<file path="src/rtl/sys_defs.sv">
// Shared system definitions: bus command encoding, address width and the
// per-tag ownership record used by the memory arbiter.
package sys_defs;

    localparam int XLEN      = 32;
    localparam int SD        = 1;
    localparam int MEM_TAG_W = 4;

    typedef enum logic [1:0] {
        BUS_NONE  = 2'h0,
        BUS_LOAD  = 2'h1,
        BUS_STORE = 2'h2
    } BUS_COMMAND;

    // owner: 0 = Icache, 1 = Dcache; stale marks Icache refills killed by a squash
    typedef struct packed {
        logic valid;
        logic owner;
        logic stale;
    } MEM_TAG_ENTRY;

    localparam logic OWNER_I = 1'b0;
    localparam logic OWNER_D = 1'b1;

endpackage

</file>
<file path="src/rtl/mem_arbiter_if.sv">
// Cache/memory side signals of the arbiter. The arbiter takes the master
// modport; the caches and memory model sit on the slave modport.
interface mem_arbiter_if import sys_defs::*; #(
    parameter int TAG_W = MEM_TAG_W
) ();
    logic               squash_in;
    BUS_COMMAND         icache2arb_command;
    logic [XLEN-1:0]    icache2arb_addr;
    BUS_COMMAND         dcache2arb_command;
    logic [XLEN-1:0]    dcache2arb_addr;
    logic [63:0]        dcache2arb_data;
    BUS_COMMAND         proc2mem_command;
    logic [XLEN-1:0]    proc2mem_addr;
    logic [63:0]        proc2mem_data;
    logic [TAG_W-1:0]   mem2proc_response;
    logic [63:0]        mem2proc_data;
    logic [TAG_W-1:0]   mem2proc_tag;
    logic [TAG_W-1:0]   arb2icache_response;
    logic [63:0]        arb2icache_data;
    logic [TAG_W-1:0]   arb2icache_tag;
    logic [TAG_W-1:0]   arb2dcache_response;
    logic [63:0]        arb2dcache_data;
    logic [TAG_W-1:0]   arb2dcache_tag;

    modport master (
        input  squash_in, icache2arb_command, icache2arb_addr,
               dcache2arb_command, dcache2arb_addr, dcache2arb_data,
               mem2proc_response, mem2proc_data, mem2proc_tag,
        output proc2mem_command, proc2mem_addr, proc2mem_data,
               arb2icache_response, arb2icache_data, arb2icache_tag,
               arb2dcache_response, arb2dcache_data, arb2dcache_tag
    );

    modport slave (
        output squash_in, icache2arb_command, icache2arb_addr,
               dcache2arb_command, dcache2arb_addr, dcache2arb_data,
               mem2proc_response, mem2proc_data, mem2proc_tag,
        input  proc2mem_command, proc2mem_addr, proc2mem_data,
               arb2icache_response, arb2icache_data, arb2icache_tag,
               arb2dcache_response, arb2dcache_data, arb2dcache_tag
    );
endinterface

</file>
<file path="src/rtl/mem_tag_table.sv">
// Outstanding-tag ownership table. Entry 0 is never written, so tag 0
// always reads as invalid. Priority per entry at the edge:
// new issue write > return clear > squash stale-mark.
module mem_tag_table import sys_defs::*; #(
    parameter int TAG_W = MEM_TAG_W
) (
    input  logic             clock,
    input  logic             reset,
    input  logic             wr_en,
    input  logic [TAG_W-1:0] wr_idx,
    input  logic             wr_owner,
    input  logic             clr_en,
    input  logic [TAG_W-1:0] clr_idx,
    input  logic             squash,
    input  logic [TAG_W-1:0] rd_idx,
    output MEM_TAG_ENTRY     rd_entry
);
    localparam int DEPTH = 1 << TAG_W;

    MEM_TAG_ENTRY entry_q [DEPTH];

    // Per-entry update: write beats clear so a reused tag survives its own return
    always_ff @(posedge clock or posedge reset) begin
        if (reset) begin
            for (int i = 0; i < DEPTH; i++) entry_q[i] <= '0;
        end else begin
            for (int i = 1; i < DEPTH; i++) begin
                if (wr_en && wr_idx == TAG_W'(i))
                    entry_q[i] <= '{valid: 1'b1, owner: wr_owner, stale: 1'b0};
                else if (clr_en && clr_idx == TAG_W'(i))
                    entry_q[i] <= '0;
                else if (squash && entry_q[i].valid && entry_q[i].owner == OWNER_I)
                    entry_q[i].stale <= 1'b1;
            end
        end
    end

    assign rd_entry = entry_q[rd_idx];
endmodule

</file>
<file path="src/rtl/mem_arbiter.sv">
// Icache/Dcache arbiter for the shared memory bus. Dcache has priority,
// bounded by a streak counter so Icache refills cannot starve; returning
// data is steered through the tag ownership table.
module mem_arbiter import sys_defs::*; #(
    parameter int TAG_W      = MEM_TAG_W,
    parameter int STREAK_MAX = 4
) (
    input  logic           clock,
    input  logic           reset,
    mem_arbiter_if.master  bus
);
    localparam int SW = $clog2(STREAK_MAX + 1);

    logic [SW-1:0] streak_cnt;
    logic          i_req, d_req, grant_i, grant_d, streak_full;
    logic          tbl_wr, ret_hit;
    MEM_TAG_ENTRY  ret_entry;

    // An Icache store is meaningless and is treated as no request
    assign i_req       = (bus.icache2arb_command == BUS_LOAD);
    assign d_req       = (bus.dcache2arb_command == BUS_LOAD) ||
                         (bus.dcache2arb_command == BUS_STORE);
    assign streak_full = (streak_cnt == SW'(STREAK_MAX));
    assign grant_i     = i_req && (!d_req || streak_full);
    assign grant_d     = d_req && !grant_i;

    // Drive the bus with the winner and hand the issue tag only to it
    always_comb begin
        bus.proc2mem_command    = BUS_NONE;
        bus.proc2mem_addr       = '0;
        bus.proc2mem_data       = '0;
        bus.arb2icache_response = '0;
        bus.arb2dcache_response = '0;
        if (grant_d) begin
            bus.proc2mem_command    = bus.dcache2arb_command;
            bus.proc2mem_addr       = bus.dcache2arb_addr;
            bus.proc2mem_data       = bus.dcache2arb_data;
            bus.arb2dcache_response = bus.mem2proc_response;
        end else if (grant_i) begin
            bus.proc2mem_command    = BUS_LOAD;
            bus.proc2mem_addr       = bus.icache2arb_addr;
            bus.arb2icache_response = bus.mem2proc_response;
        end
    end

    // Count Dcache wins while the Icache is waiting; saturate at the limit
    always_ff @(posedge clock or posedge reset) begin
        if (reset)
            streak_cnt <= '0;
        else if (!i_req || grant_i)
            streak_cnt <= '0;
        else if (grant_d && !streak_full)
            streak_cnt <= streak_cnt + SW'(1);
    end

    // Only accepted loads expect a return; stores are never tracked
    assign tbl_wr  = (grant_i || (grant_d && bus.dcache2arb_command == BUS_LOAD)) &&
                     (bus.mem2proc_response != '0);
    assign ret_hit = (bus.mem2proc_tag != '0) && ret_entry.valid;

    mem_tag_table #(.TAG_W(TAG_W)) u_tag_table (
        .clock    (clock),
        .reset    (reset),
        .wr_en    (tbl_wr),
        .wr_idx   (bus.mem2proc_response),
        .wr_owner (grant_d),
        .clr_en   (ret_hit),
        .clr_idx  (bus.mem2proc_tag),
        .squash   (bus.squash_in),
        .rd_idx   (bus.mem2proc_tag),
        .rd_entry (ret_entry)
    );

    // Steer the returning tag to its owner; stale Icache refills are dropped
    always_comb begin
        bus.arb2icache_tag  = '0;
        bus.arb2dcache_tag  = '0;
        bus.arb2icache_data = bus.mem2proc_data;
        bus.arb2dcache_data = bus.mem2proc_data;
        if (ret_hit) begin
            if (ret_entry.owner == OWNER_D)
                bus.arb2dcache_tag = bus.mem2proc_tag;
            else if (!ret_entry.stale)
                bus.arb2icache_tag = bus.mem2proc_tag;
        end
    end
endmodule

</file>
<file path="src/flat_wrapper.sv">
// flat-port wrapper written by rule: the top's interface ports become plain ports
module mem_arbiter_flat import sys_defs::*;
#(
    parameter int TAG_W      = MEM_TAG_W,
    parameter int STREAK_MAX = 4
)
  (clock, reset, bus_squash_in, bus_icache2arb_command, bus_icache2arb_addr, bus_dcache2arb_command, bus_dcache2arb_addr, bus_dcache2arb_data, bus_mem2proc_response, bus_mem2proc_data, bus_mem2proc_tag, bus_proc2mem_command, bus_proc2mem_addr, bus_proc2mem_data, bus_arb2icache_response, bus_arb2icache_data, bus_arb2icache_tag, bus_arb2dcache_response, bus_arb2dcache_data, bus_arb2dcache_tag);
  mem_arbiter_if #(.TAG_W(TAG_W)) bus_i ();
  input  logic clock;
  input  logic reset;
  input wire logic [$bits(bus_i.squash_in)-1:0] bus_squash_in;
  input wire logic [$bits(bus_i.icache2arb_command)-1:0] bus_icache2arb_command;
  input wire logic [$bits(bus_i.icache2arb_addr)-1:0] bus_icache2arb_addr;
  input wire logic [$bits(bus_i.dcache2arb_command)-1:0] bus_dcache2arb_command;
  input wire logic [$bits(bus_i.dcache2arb_addr)-1:0] bus_dcache2arb_addr;
  input wire logic [$bits(bus_i.dcache2arb_data)-1:0] bus_dcache2arb_data;
  input wire logic [$bits(bus_i.mem2proc_response)-1:0] bus_mem2proc_response;
  input wire logic [$bits(bus_i.mem2proc_data)-1:0] bus_mem2proc_data;
  input wire logic [$bits(bus_i.mem2proc_tag)-1:0] bus_mem2proc_tag;
  output wire logic [$bits(bus_i.proc2mem_command)-1:0] bus_proc2mem_command;
  output wire logic [$bits(bus_i.proc2mem_addr)-1:0] bus_proc2mem_addr;
  output wire logic [$bits(bus_i.proc2mem_data)-1:0] bus_proc2mem_data;
  output wire logic [$bits(bus_i.arb2icache_response)-1:0] bus_arb2icache_response;
  output wire logic [$bits(bus_i.arb2icache_data)-1:0] bus_arb2icache_data;
  output wire logic [$bits(bus_i.arb2icache_tag)-1:0] bus_arb2icache_tag;
  output wire logic [$bits(bus_i.arb2dcache_response)-1:0] bus_arb2dcache_response;
  output wire logic [$bits(bus_i.arb2dcache_data)-1:0] bus_arb2dcache_data;
  output wire logic [$bits(bus_i.arb2dcache_tag)-1:0] bus_arb2dcache_tag;
  assign bus_i.squash_in = bus_squash_in;
  assign bus_i.icache2arb_command = bus_icache2arb_command;
  assign bus_i.icache2arb_addr = bus_icache2arb_addr;
  assign bus_i.dcache2arb_command = bus_dcache2arb_command;
  assign bus_i.dcache2arb_addr = bus_dcache2arb_addr;
  assign bus_i.dcache2arb_data = bus_dcache2arb_data;
  assign bus_i.mem2proc_response = bus_mem2proc_response;
  assign bus_i.mem2proc_data = bus_mem2proc_data;
  assign bus_i.mem2proc_tag = bus_mem2proc_tag;
  assign bus_proc2mem_command = bus_i.proc2mem_command;
  assign bus_proc2mem_addr = bus_i.proc2mem_addr;
  assign bus_proc2mem_data = bus_i.proc2mem_data;
  assign bus_arb2icache_response = bus_i.arb2icache_response;
  assign bus_arb2icache_data = bus_i.arb2icache_data;
  assign bus_arb2icache_tag = bus_i.arb2icache_tag;
  assign bus_arb2dcache_response = bus_i.arb2dcache_response;
  assign bus_arb2dcache_data = bus_i.arb2dcache_data;
  assign bus_arb2dcache_tag = bus_i.arb2dcache_tag;
  mem_arbiter #(.TAG_W(TAG_W), .STREAK_MAX(STREAK_MAX)) u_core (.clock(clock), .reset(reset), .bus(bus_i));
endmodule
</file>
<file path="config.mk">
export PLATFORM = ihp-sg13g2
export DESIGN_NAME = mem_arbiter_flat
export DESIGN_NICKNAME = d
export VERILOG_FILES = /design/src/rtl/sys_defs.sv /design/src/rtl/mem_arbiter_if.sv /design/src/rtl/mem_tag_table.sv /design/src/rtl/mem_arbiter.sv /design/src/flat_wrapper.sv
export SDC_FILE = /design/constraint.sdc
export NUM_CORES = 1
export LEC_CHECK = 0
export BUFFER_PORTS_ARGS = -buffer_cell sg13g2_buf_2
export CAP_MARGIN = 10
export CELL_PAD_IN_SITES_DETAIL_PLACEMENT = 0
export CELL_PAD_IN_SITES_GLOBAL_PLACEMENT = 2
export CORE_MARGIN = 20
export CORE_UTILIZATION = 22
export DETAILED_ROUTE_END_ITERATION = 7
export GPL_ROUTABILITY_DRIVEN = 0
export PLACE_DENSITY_LB_ADDON = 0.1
export SKIP_CTS_REPAIR_TIMING = 1
export SYNTH_ARGS = -nofsm -noshare
export SYNTH_HDL_FRONTEND = slang
export SYNTH_SLANG_ARGS = --single-unit
</file>
<file path="constraint.sdc">
create_clock -name clock -period 2 [get_ports clock]
set_input_delay 0.2 -clock clock [delete_from_list [all_inputs] [get_ports clock]]
set_output_delay 0.2 -clock clock [all_outputs]
set_load 0.01 [all_outputs]
</file>
== Yosys cells after proc, flatten, opt, wreduce, memory -nomap -nowiden ==
Cells that the tools add are included.

* Equality and inequality tests: 34
* Reduce and logical (&&, ||, !) cells: 107
* Add/subtract/negate cells: 1
* Bitwise logic cells: 16
* $lt $le $gt $ge: 1
* Muxes and demuxes: 78

{| class="wikitable"
|+ Operators with widths
! kind !! count
|-
| logical AND 1 bit || 66
|-
| equality test 4 bit (second input constant) || 16
|-
| two-way mux 32 bit || 2
|-
| two-way mux 64 bit || 1
|-
| two-way mux 3 bit || 19
|-
| nonzero test 3 bit || 15
|-
| equality test 4 x 3 -> 1 bit (second input constant) || 8
|-
| two-way mux 2 bit || 16
|-
| two-way mux 4 bit || 8
|-
| nonzero test 2 bit || 16
|-
| two-way mux 1 bit || 31
|-
| equality test 4 x 2 -> 1 bit (second input constant) || 4
|-
| NOT 1 bit || 15
|-
| binary-select mux 3 bit (select 4 bit) || 1
|-
| equality test 4 x 1 -> 1 bit (second input constant) || 2
|-
| nonzero test 4 bit || 2
|-
| >= comparator 5 bit (second input constant) || 1
|-
| NOT 4 -> 5 bit || 1
|-
| equality test 2 x 1 -> 1 bit (second input constant) || 2
|-
| zero test 1 bit || 4
|-
| logical OR 1 bit || 4
|-
| adder 3 x 1 -> 3 bit (second input constant) || 1
|-
| equality test 3 bit (second input constant) || 1
|-
| equality test 2 bit (second input constant) || 1
|}

* Output and inout port bits: 242
* Bits in registers: 48

== Depth between registers and ports, before layout ==
Gate-level depths: netlist (run 1).

* Word-level depth: 12
* Gate-level depth with buffers: 9
* Depth with buffers taken out: 6

== Cells and area by module ==
From an unflattened synthesis (run 1), not the netlist that was laid out.

* Cells, all modules: 585
* Area total of the unflattened synthesis: 7669.5 um^2

{| class="wikitable"
|+ Modules (own cells, without submodules)
! module !! sequential area each (um^2) !! times used !! cells an instance !! area an instance (um^2)
|-
| mem_tag_table || 2204.5 || 1 || 260 || 4530.6
|-
| mem_arbiter || 147.0 || 1 || 325 || 3138.9
|}

== Least setup slack after synthesis (run 1) ==
OpenSTA, ideal clock, no wires.

* Kind: in2out
* Start point: input bus_mem2proc_tag[0]
* End point: output bus_arb2icache_tag[0]
* Slack: 0.654 ns
* Cell stages on the path: 7
* Path buffers: 2
* Arrival: 1.146 ns
* Cells stage by stage: buf_8 > buf_16 > mux2_1 > mux4_1 > nand2b_1 > a221oi_1 > and4_1

* Word-level cells in the longest chain between the ends: 7

{| class="wikitable"
|+ Ends and longest elaborated chain
! what !! line !! RTL
|-
| from (decl) || flat_wrapper.sv:19 || <nowiki>input wire logic [$bits(bus_i.mem2proc_tag)-1:0] bus_mem2proc_tag;</nowiki>
|-
| NOT 4 -> 5 bit (not written as such) || mem_tag_table.sv:38 || <nowiki>assign rd_entry = entry_q[rd_idx];</nowiki>
|-
| binary-select mux 3 bit (select 4 bit) || mem_tag_table.sv:38 ||
|-
| two-way mux 3 bit (not written as such) (2 in series) || mem_tag_table.sv:38 ||
|-
| two-way mux 4 bit || mem_arbiter.sv:83 || <nowiki>else if (!ret_entry.stale)</nowiki>
|-
| two-way mux 4 bit || mem_arbiter.sv:81 || <nowiki>if (ret_entry.owner == OWNER_D)</nowiki>
|-
| two-way mux 4 bit * || mem_arbiter.sv:80 || <nowiki>if (ret_hit) begin</nowiki>
|-
| to (decl) || flat_wrapper.sv:25 || <nowiki>output wire logic [$bits(bus_i.arb2icache_tag)-1:0] bus_arb2icache_tag;</nowiki>
|}

Every way passes the cells marked *; elsewhere a longest branch is shown, timed or not. The select of a mux whose other input is x is not followed.

== Worst setup path in the final report (run 1) ==
Ends and elaborated chain as after synthesis.

==> results of run 1 <==
## worst max-delay path, stage by stage
cell and delay (ps):
buf_2 100, buf_2 160, buf_2 160, mux2_1 180
and3_1 90, nor4_1 280, nand2_1 170, and4_1 120
buf_2 80
## cells in the mapped netlist (4+ instances only)
master,instances
mux2_1,28
nor2b_1,19
buf_1,138
o21ai_1,15
nand2b_1,10
nor3_1,7
buf_2,14
buf_8,4
dfrbpq_1,48
nand2_1,49
nand4_1,5
nor4_1,5
inv_1,8
a21oi_1,8
and3_1,6
buf_4,5
and2_1,121
a21o_1,37
nor2_1,32
nand3_1,12
or3_1,6
## metal layers
metal / wire length, um / share of wire, % / global-route usage, %
Metal2: 12400 / 46 / 14.0
Metal3: 14000 / 52 / 12.7
Metal4: 496 / 1.8 / 0.393
Metal5: 0 / 0 / 0
## area by class of cell
cell class                      count  share of cell area [%]
Timing Repair Buffer              305                    29.2
Multi-Input combinational cell    383                    42.6
Inverter                            8                   0.471
Clock buffer                        9                    2.30
Sequential cell                    48                    25.4
## final timing paths
| kind | to | depth (start not counted) |
|---|---|---|
| max | bus_arb2icache_tag[0] | 9 |
| min in group asynchronous | u_core.u_tag_table.entry_q[30]$_DFFE_PP0P_ | 2 |
| min reg2reg | u_core.u_tag_table.entry_q[42]$_DFFE_PP0P_ | 2 |
| min | u_core.u_tag_table.entry_q[42]$_DFFE_PP0P_ | 2 |
| max reg2reg | u_core.u_tag_table.entry_q[22]$_DFFE_PP0P_ | 5 |
| max in group asynchronous | u_core.u_tag_table.entry_q[16]$_DFFE_PP0P_ | 4 |
## registers in the layout, summed over array words and instances (netlist names)
register	count
u_core.streak_cnt	3
u_core.u_tag_table.entry_q	45
## power breakdown
| group | switching (uW) | total, uW | internal, uW |
|---|---|---|---|
| Sequential | 156 | 1840 | 1680 |
| Clock | 239 | 572 | 331 |
| Combinational | 431 | 939 | 508 |
## kinds of logic (layout without fill, tap and decap cells)
family	count (synthesis)	count (layout)	synth area share [%]
flip-flops	48	48	30.6
AO/OA/AOI/OAI	66	66	9.83
XOR/XNOR	3	3	0.567
multiplexers	31	31	8.11
AND/OR/NAND/NOR	283	283	32.8
buffers and inverters	170	322	18.0
## through the flow
| stage | setup slack [ps] | hold WS (ps) | area (um2) | util, % | instances |
|---|---|---|---|---|---|
| after floorplan | 654 | 264 | 7680 | - | 601 |
| after global placement | 292 | 287 | 9040 | 26.7 | 744 |
| after detailed placement | 227 | 291 | 9040 | 26.7 | 744 |
| after CTS | 224 | 301 | 9250 | 27.4 | 753 |
| after global routing | 97.3 | 322 | 9250 | 27.4 | 753 |
| final | 257 | 298 | 9250 | 27.4 | 753 |
==> flow_metrics.tcl, run 1 <==
set metrics [dict create \
    status "completed" \
    n_tap_cell 0 \
    skew_ps 2.18 \
    cts_buffers 9 \
    synth_top_area_share_pct 30.6 \
    finalSetupViolCount 0 \
    core_um2 33800 \
    grt_antenna_before_repair 0 \
    die_h_um 227 \
    tns_ps 0 \
    drv_fanout 0 \
    worstSetupStartpointType "input pin" \
    power_density_nw_per_um2 362 \
    multi_input_area_um2 3940 \
    fmax_ghz 0.574 \
    synthCells 601 \
    mostFrequentLayoutCells "259 x buf_2, 121 x and2_1, 49 x nand2_1, 48 x dfrbpq_1, 45 x buf_1" \
    grt_util_all_layers_pct 6.75 \
    areaGrowthSynthToFinish_pct 20.5 \
    synth.distinct_cells 33 \
    clock_path_buffers 2 \
    cts_tree "done" \
    layout_commonest_cell "buf_2" \
    grt.overflow.total 0 \
    min_path_type "reg -> reg" \
    cts_sinks 48 \
    yosys.area.top_type "dfrbpq_1" \
    vias_per_cell 5.61 \
    crit_start "bus_mem2proc_tag[0]" \
    ys_warn_count 1 \
    rsz0062_at_grt "false" \
    drc 0 \
    drive_above_1_share_pct 36.0 \
    grt_max_degree 9 \
    maxSlewViolCount 0 \
    synth_area_leaders "dfrbpq_1 31%, and2_1 14%, buf_1 13%" \
    antenna_left 0 \
    wirelength_um 26900 \
    seqCellArea_um2 2350 \
    diodes 0 \
    synth_ff_type "dfrbpq_1" \
    die-area_um2 51400 \
    avgSynthCellArea_um2 12.8 \
    initial_core_util_pct 22.7 \
    clkTransAtPathRegs_ps 30 \
    criticalPathCategory "in -> out" \
    syn_area_um2 7680 \
    grt_pass1_vias 4630 \
    required_ps 1800 \
    vdd_drop_max_v 0.00383 \
    hp-start "u_core.u_tag_table.entry_q[42]$_DFFE_PP0P_" \
    grt_pass1_wl_um 37700 \
    post_drt_wl_per_cell_um 35.8 \
    rows 48 \
    fin_nets 962 \
    min_period_ps 1740 \
    worstPathMaxFanout 8 \
    place_hpwl_um 23700 \
    relSlewSlack_pct 79.4 \
    hold_viol_final 0 \
    period_share_pct 87.2 \
    clkLatencyLatePin_ps 170 \
    arrival_ps 1540 \
    reg2reg_slack_ps 590 \
    finalPower_uw 3350 \
    boundaryPins 449 \
    nFillCells 2388 \
    endpoint_kind "output port" \
    dr.pass1.iters 7 \
    leakagePower_uw 1.58 \
    drt_first_iter_violations 123 \
    r2r_start "u_core.streak_cnt[0]$_DFF_PP0_" \
    syn-num-nets 808 \
    io_buffer_count 256 \
    root_buffer "buf_8" \
    seq_area_frac_synth_pct 30.6 \
    cap_viol_max_count 0 \
    ys_seq_elements 48 \
    vias 4222 \
    die_w_um 227 \
    tightest_slew_ps 516 \
    htreeDepth 3 \
]
(Power assumes the default switching activity.)
==> run 2: changes to the inputs <==
--- a/config.mk
+++ b/config.mk
@@ -17,4 +17,5 @@
 export SKIP_CTS_REPAIR_TIMING = 1
 export SYNTH_ARGS = -nofsm -noshare
 export SYNTH_HDL_FRONTEND = slang
+export SYNTH_HIERARCHICAL = 1
 export SYNTH_SLANG_ARGS = --single-unit
==> flow_metrics.tcl, run 2 <==
set metrics [dict create \
    crit_top_cell "buf_2" \
    fmax_ghz 0.577 \
    worstSetupStartpointType "input pin" \
    required_ps 1800 \
    place_hpwl_um 22900 \
    hold_viol_final 0 \
    vdd_drop_max_v 0.00342 \
    antenna_left 0 \
    avgSynthCellArea_um2 13.1 \
    reg_top3 "u_core/u_tag_table/entry_q: 45 flops, u_core/streak_cnt: 3 flops" \
    n_tap_cell 0 \
    grt.overflow.total 0 \
    wirelength_um 26100 \
    maxSlewViolCount 0 \
    hold_slack_ps 241 \
    power_density_nw_per_um2 358 \
    synth_ff_type "dfrbpq_1" \
    grt_util_metal3_pct 13.7 \
    clkLatencyLatePin_ps 170 \
    crit_start "bus_mem2proc_tag[2]" \
    cts_tree "done" \
    clock_path_buffers 2 \
    min_path_type "in -> reg" \
    initial_core_util_pct 22.7 \
    drv_fanout 0 \
    tightest_slew_ps 372 \
    die_w_um 227 \
    min_period_ps 1730 \
    dr.pass1.iters 4 \
    core_um2 33800 \
    cp_cell_sequence "buf_2 > buf_1 > mux4_1 > mux2_1 > nand2_1 > o21ai_1 > nor3_1 > and2_1 > buf_2" \
    grt_busiest_layer "Metal3" \
    seq_area_frac_synth_pct 30.7 \
    criticalPathCategory "in -> out" \
    die-area_um2 51400 \
    ys_seq_elements 48 \
    endpoint_kind "output port" \
    largest-register "u_core/u_tag_table/entry_q" \
    largest_register_ffs 45 \
    slowest_delay_ps 280 \
    cap_viol_max_count 0 \
    syn_area_um2 7670 \
    cts_sinks 48 \
    yosys.area.top_type "dfrbpq_1" \
    rows 48 \
    io_buffer_count 256 \
    worstPathMaxFanout 8 \
    synth.distinct_cells 32 \
    post_drt_wl_per_cell_um 34.7 \
    status "completed" \
    grt_util_all_layers_pct 6.66 \
    layout_commonest_cell "buf_2" \
    vias 4131 \
    relSlewSlack_pct 85.2 \
    netlist_top_cells_count "133 x buf_1, 82 x and2_1, 48 x dfrbpq_1" \
    yosysMostFrequentCell "buf_1" \
    finalSetupViolCount 0 \
    boundaryPins 449 \
    vias_per_cell 5.49 \
    clkTransAtPathRegs_ps 30 \
    synth_top_area_share_pct 30.7 \
    stdcell_area_um2 9280 \
    drc 0 \
    ys_warn_count 5 \
    cts_buffers 9 \
    rr_endpoint "u_core/u_tag_table/entry_q[31]$_DFFE_PP0P_" \
    grt_pass1_vias 4688 \
    root_buffer "buf_8" \
    period_share_pct 86.7 \
    die_h_um 227 \
    arrival_ps 1530 \
    drive_above_1_share_pct 37.1 \
    syn-num-nets 792 \
    leakagePower_uw 1.57 \
    tns_ps 0 \
    synthCells 585 \
    grt_antenna_before_repair 0 \
    use_metal4_pct 0.291 \
    place_area_um2 9070 \
    areaGrowthSynthToFinish_pct 21.0 \
    grtUsagemetal2_pct 12.4 \
    reg2reg_depth 8 \
    diodes 0 \
    synth_area_leaders "dfrbpq_1 31%, buf_1 13%, and2_1 9.7%" \
    mostFrequentLayoutCells "259 x buf_2, 82 x and2_1, 52 x buf_1, 48 x dfrbpq_1, 38 x nand2_1" \
    grt_max_degree 9 \
    grt_pass1_wl_um 36900 \
    r2r_start "u_core/streak_cnt[0]$_DFF_PP0_" \
    skew_ps 2.73 \
    reg2reg_slack_ps 340 \
    rsz0062_at_grt "false" \
    fin_nets 961 \
    htreeDepth 3 \
    drt_first_iter_violations 132 \
    crit_end "bus_arb2icache_tag[0]" \
    cp_slowest_cell "mux4_1" \
]
## run 2: cell types whose count changed in the layout (fill, tap and decap cells not counted), sizes merged, moves of 8 or more
cell,previous run,this run
o21ai,15,34
a21oi,9,20
nor3,7,20
nand2,49,39
buf,314,322
mux2,28,3
nand2b,10,32
and2,121,82
nor2,32,24
and3,6,34
## run 2: cells by family after synthesis
| kind of cell | share of synthesized area (%) |
|---|---|
| buf+inv | 18.3 |
| mux | 5.18 |
| compound gates | 12.0 |
| xor+xnor | 0.379 |
| simple gates | 33.4 |
| flops | 30.7 |
## run 2: power breakdown
| group | switching (uW) | internal (uW) |
|---|---|---|
| sequential | 139 | 1680 |
| clock | 230 | 330 |
| combinational | 435 | 502 |
| total | 804 | 2520 |
## run 2: area by class of cell
cell class	instances	area (um2)
Fill cell	2393	24500
Multi-Input combinational cell	375	3910
Inverter	7	38.1
Timing Repair Buffer	313	2770
Sequential cell	48	2350
Clock buffer	9	212
## run 2: stage by stage
| step | power, uW | instances | util (%) | worst slack, ps |
|---|---|---|---|---|
| final | 3320 | 752 | 27.5 | 266 |
| after global routing | 3510 | 752 | 27.5 | 98.3 |
| after CTS | 3350 | 752 | 27.5 | 231 |
| after detailed placement | 2780 | 743 | 26.8 | 253 |
| after global placement | 2790 | 743 | 26.8 | 265 |
| after floorplan | 2450 | 585 | - | 601 |
## run 2: how the worst min path moves through the flow
| stage | start | to | slack (ps) | cells after the start |
|---|---|---|---|---|
| 6_report | bus_squash_in | u_core/u_tag_table/entry_q[36]$_DFFE_PP0P_ | 240 | 3 |
| 5_1_grt | bus_squash_in | u_core/u_tag_table/entry_q[36]$_DFFE_PP0P_ | 230 | 3 |
| 4_1_cts | bus_squash_in | u_core/u_tag_table/entry_q[36]$_DFFE_PP0P_ | 230 | 3 |
| 3_5_place_dp | u_core/u_tag_table/entry_q[24]$_DFFE_PP0P_ | u_core/u_tag_table/entry_q[24]$_DFFE_PP0P_ | 280 | 2 |
| 3_3_place_gp | u_core/u_tag_table/entry_q[36]$_DFFE_PP0P_ | u_core/u_tag_table/entry_q[36]$_DFFE_PP0P_ | 280 | 2 |
| 2_1_floorplan | u_core/u_tag_table/entry_q[24]$_DFFE_PP0P_ | u_core/u_tag_table/entry_q[24]$_DFFE_PP0P_ | 260 | 2 |
## run 2: critical path: cells and delay by family
kind	cells	cell delay (ps)
simple gates	3	430
buf+inv	3	430
compound gates	1	70
mux	2	400
## run 2: routing by layer
layer   vias up  wire, um
Metal1     2190         -
Metal2     1886     11100
Metal3       55     14700
Metal4        0       288
Metal5        -         0
==> run 3: changes to the inputs <==
--- a/config.mk
+++ b/config.mk
@@ -13,8 +13,10 @@
 export CORE_UTILIZATION = 22
 export DETAILED_ROUTE_END_ITERATION = 7
 export GPL_ROUTABILITY_DRIVEN = 0
+export MAX_ROUTING_LAYER = Metal4
 export PLACE_DENSITY_LB_ADDON = 0.1
 export SKIP_CTS_REPAIR_TIMING = 1
+export SLEW_MARGIN = 30
 export SYNTH_ARGS = -nofsm -noshare
 export SYNTH_HDL_FRONTEND = slang
 export SYNTH_HIERARCHICAL = 1
==> flow_metrics.tcl, run 3 (synthesized netlist as in run 2, its figures left out) <==
set metrics [dict create \
    r2r_start "u_core/streak_cnt[0]$_DFF_PP0_" \
    fin_nets 961 \
    place_hpwl_um 22900 \
    finalSetupViolCount 0 \
    clkTransAtPathRegs_ps 30 \
    tns_ps 0 \
    dp_worst_setup_slack_ps 253 \
    fmax_ghz 0.572 \
    grt_max_degree 9 \
    leakagePower_uw 1.57 \
    grt_util_all_layers_pct 9.23 \
    drive_above_1_share_pct 37.1 \
    boundaryPins 449 \
    areaGrowthSynthToFinish_pct 21.0 \
    grt_antenna_before_repair 0 \
    die_w_um 227 \
    dp_cells 743 \
    drc 0 \
    worstSetupStartpointType "input pin" \
    criticalPathCategory "in -> out" \
    cts_sinks 48 \
    antenna_left 0 \
    dr.pass1.iters 4 \
    cap_viol_max_count 0 \
    worstPathMaxFanout 8 \
    io_buffer_count 256 \
    htreeDepth 3 \
    mostFrequentLayoutCells "259 x buf_2, 82 x and2_1, 52 x buf_1, 48 x dfrbpq_1, 38 x nand2_1" \
    vias 4124 \
    clock_path_buffers 2 \
    multi_input_area_um2 3910 \
    wirelength_um 26100 \
    grt_pass1_vias 4734 \
    status "completed" \
    nFillCells 2393 \
    grt_pass1_wl_um 37000 \
    power_density_nw_per_um2 358 \
    crit_start "bus_mem2proc_tag[2]" \
    fin_cells 752 \
    core_um2 33800 \
    period_share_pct 87.5 \
    drv_fanout 0 \
    skew_ps 2.60 \
    seqCellArea_um2 2350 \
    drt_first_iter_violations 158 \
    root_buffer "buf_8" \
    holdPathStages 3 \
    initial_core_util_pct 22.7 \
    hold_slack_ps 242 \
    endpoint_kind "output port" \
    finalPower_uw 3320 \
    diodes 0 \
    vias_per_cell 5.48 \
    rsz0062_at_grt "false" \
    cts_buffers 9 \
    relSlewSlack_pct 85.2 \
    arrival_ps 1550 \
    die_h_um 227 \
    required_ps 1800 \
    tightest_slew_ps 371 \
    rows 48 \
    largest-register "u_core/u_tag_table/entry_q" \
    largest_register_ffs 45 \
    min_period_ps 1750 \
    layout_commonest_cell "buf_2" \
    vdd_drop_max_v 0.00343 \
    min_path_type "in -> reg" \
    hp-start "bus_squash_in" \
    hold_viol_final 0 \
    cts_tree "done" \
    grt.overflow.total 0 \
    maxSlewViolCount 0 \
    reg_top3 "u_core/u_tag_table/entry_q: 45 flops, u_core/streak_cnt: 3 flops" \
    die-area_um2 51400 \
    reg2reg_depth 8 \
    fin_ws_ps 251 \
    post_drt_wl_per_cell_um 34.7 \
    clkLatencyLatePin_ps 180 \
    n_tap_cell 0 \
]
-- run 3: cell counts in the layout (fill, tap and decap cells not counted) --
No cell type changed its count.
-- run 3: stage by stage --
step	util [%]	instance area [um2]
global placement	26.8	9070
floorplan	-	7670
CTS	27.5	9280
detailed placement	26.8	9070
finish	27.5	9280
global route	27.5	9280
-- run 3: worst max-delay path: stages --
cell and delay (ps):
buf_2 140, buf_1 220, mux4_1 280, mux2_1 120, nand2_1 50, o21ai_1 70, nor3_1 240, and2_1 150
buf_2 80
-- run 3: routing by layer --
layer	GRT usage, %	routed length, um	vias to the layer above
Metal1	-	-	2189
Metal4	0.291	285	0
Metal2	12.4	11100	1881
Metal5	-	0	-
Metal3	13.7	14700	54
-- run 3: power by group --
part           switching (uW)  internal, uW
Sequential                140          1680
Clock                     231           330
Combinational             434           501
-- run 3: worst paths after layout --
kind,end,slack [ps]
worst max-delay path,bus_arb2icache_tag[2],250
worst min-delay path,u_core/u_tag_table/entry_q[36]$_DFFE_PP0P_,240
worst max register to register,u_core/u_tag_table/entry_q[31]$_DFFE_PP0P_,350
worst min register to register,u_core/u_tag_table/entry_q[24]$_DFFE_PP0P_,290
max in group asynchronous,u_core/u_tag_table/entry_q[12]$_DFFE_PP0P_,1130
min in group asynchronous,u_core/streak_cnt[1]$_DFF_PP0_,280
-- run 3: layout make-up --
| class | count | share of cell area, % |
|---|---|---|
| clock buffer | 9 | 2.29 |
| timing repair buffer | 313 | 29.8 |
| inverter | 7 | 0.411 |
| sequential | 48 | 25.3 |
| multi-input combinational | 375 | 42.2 |
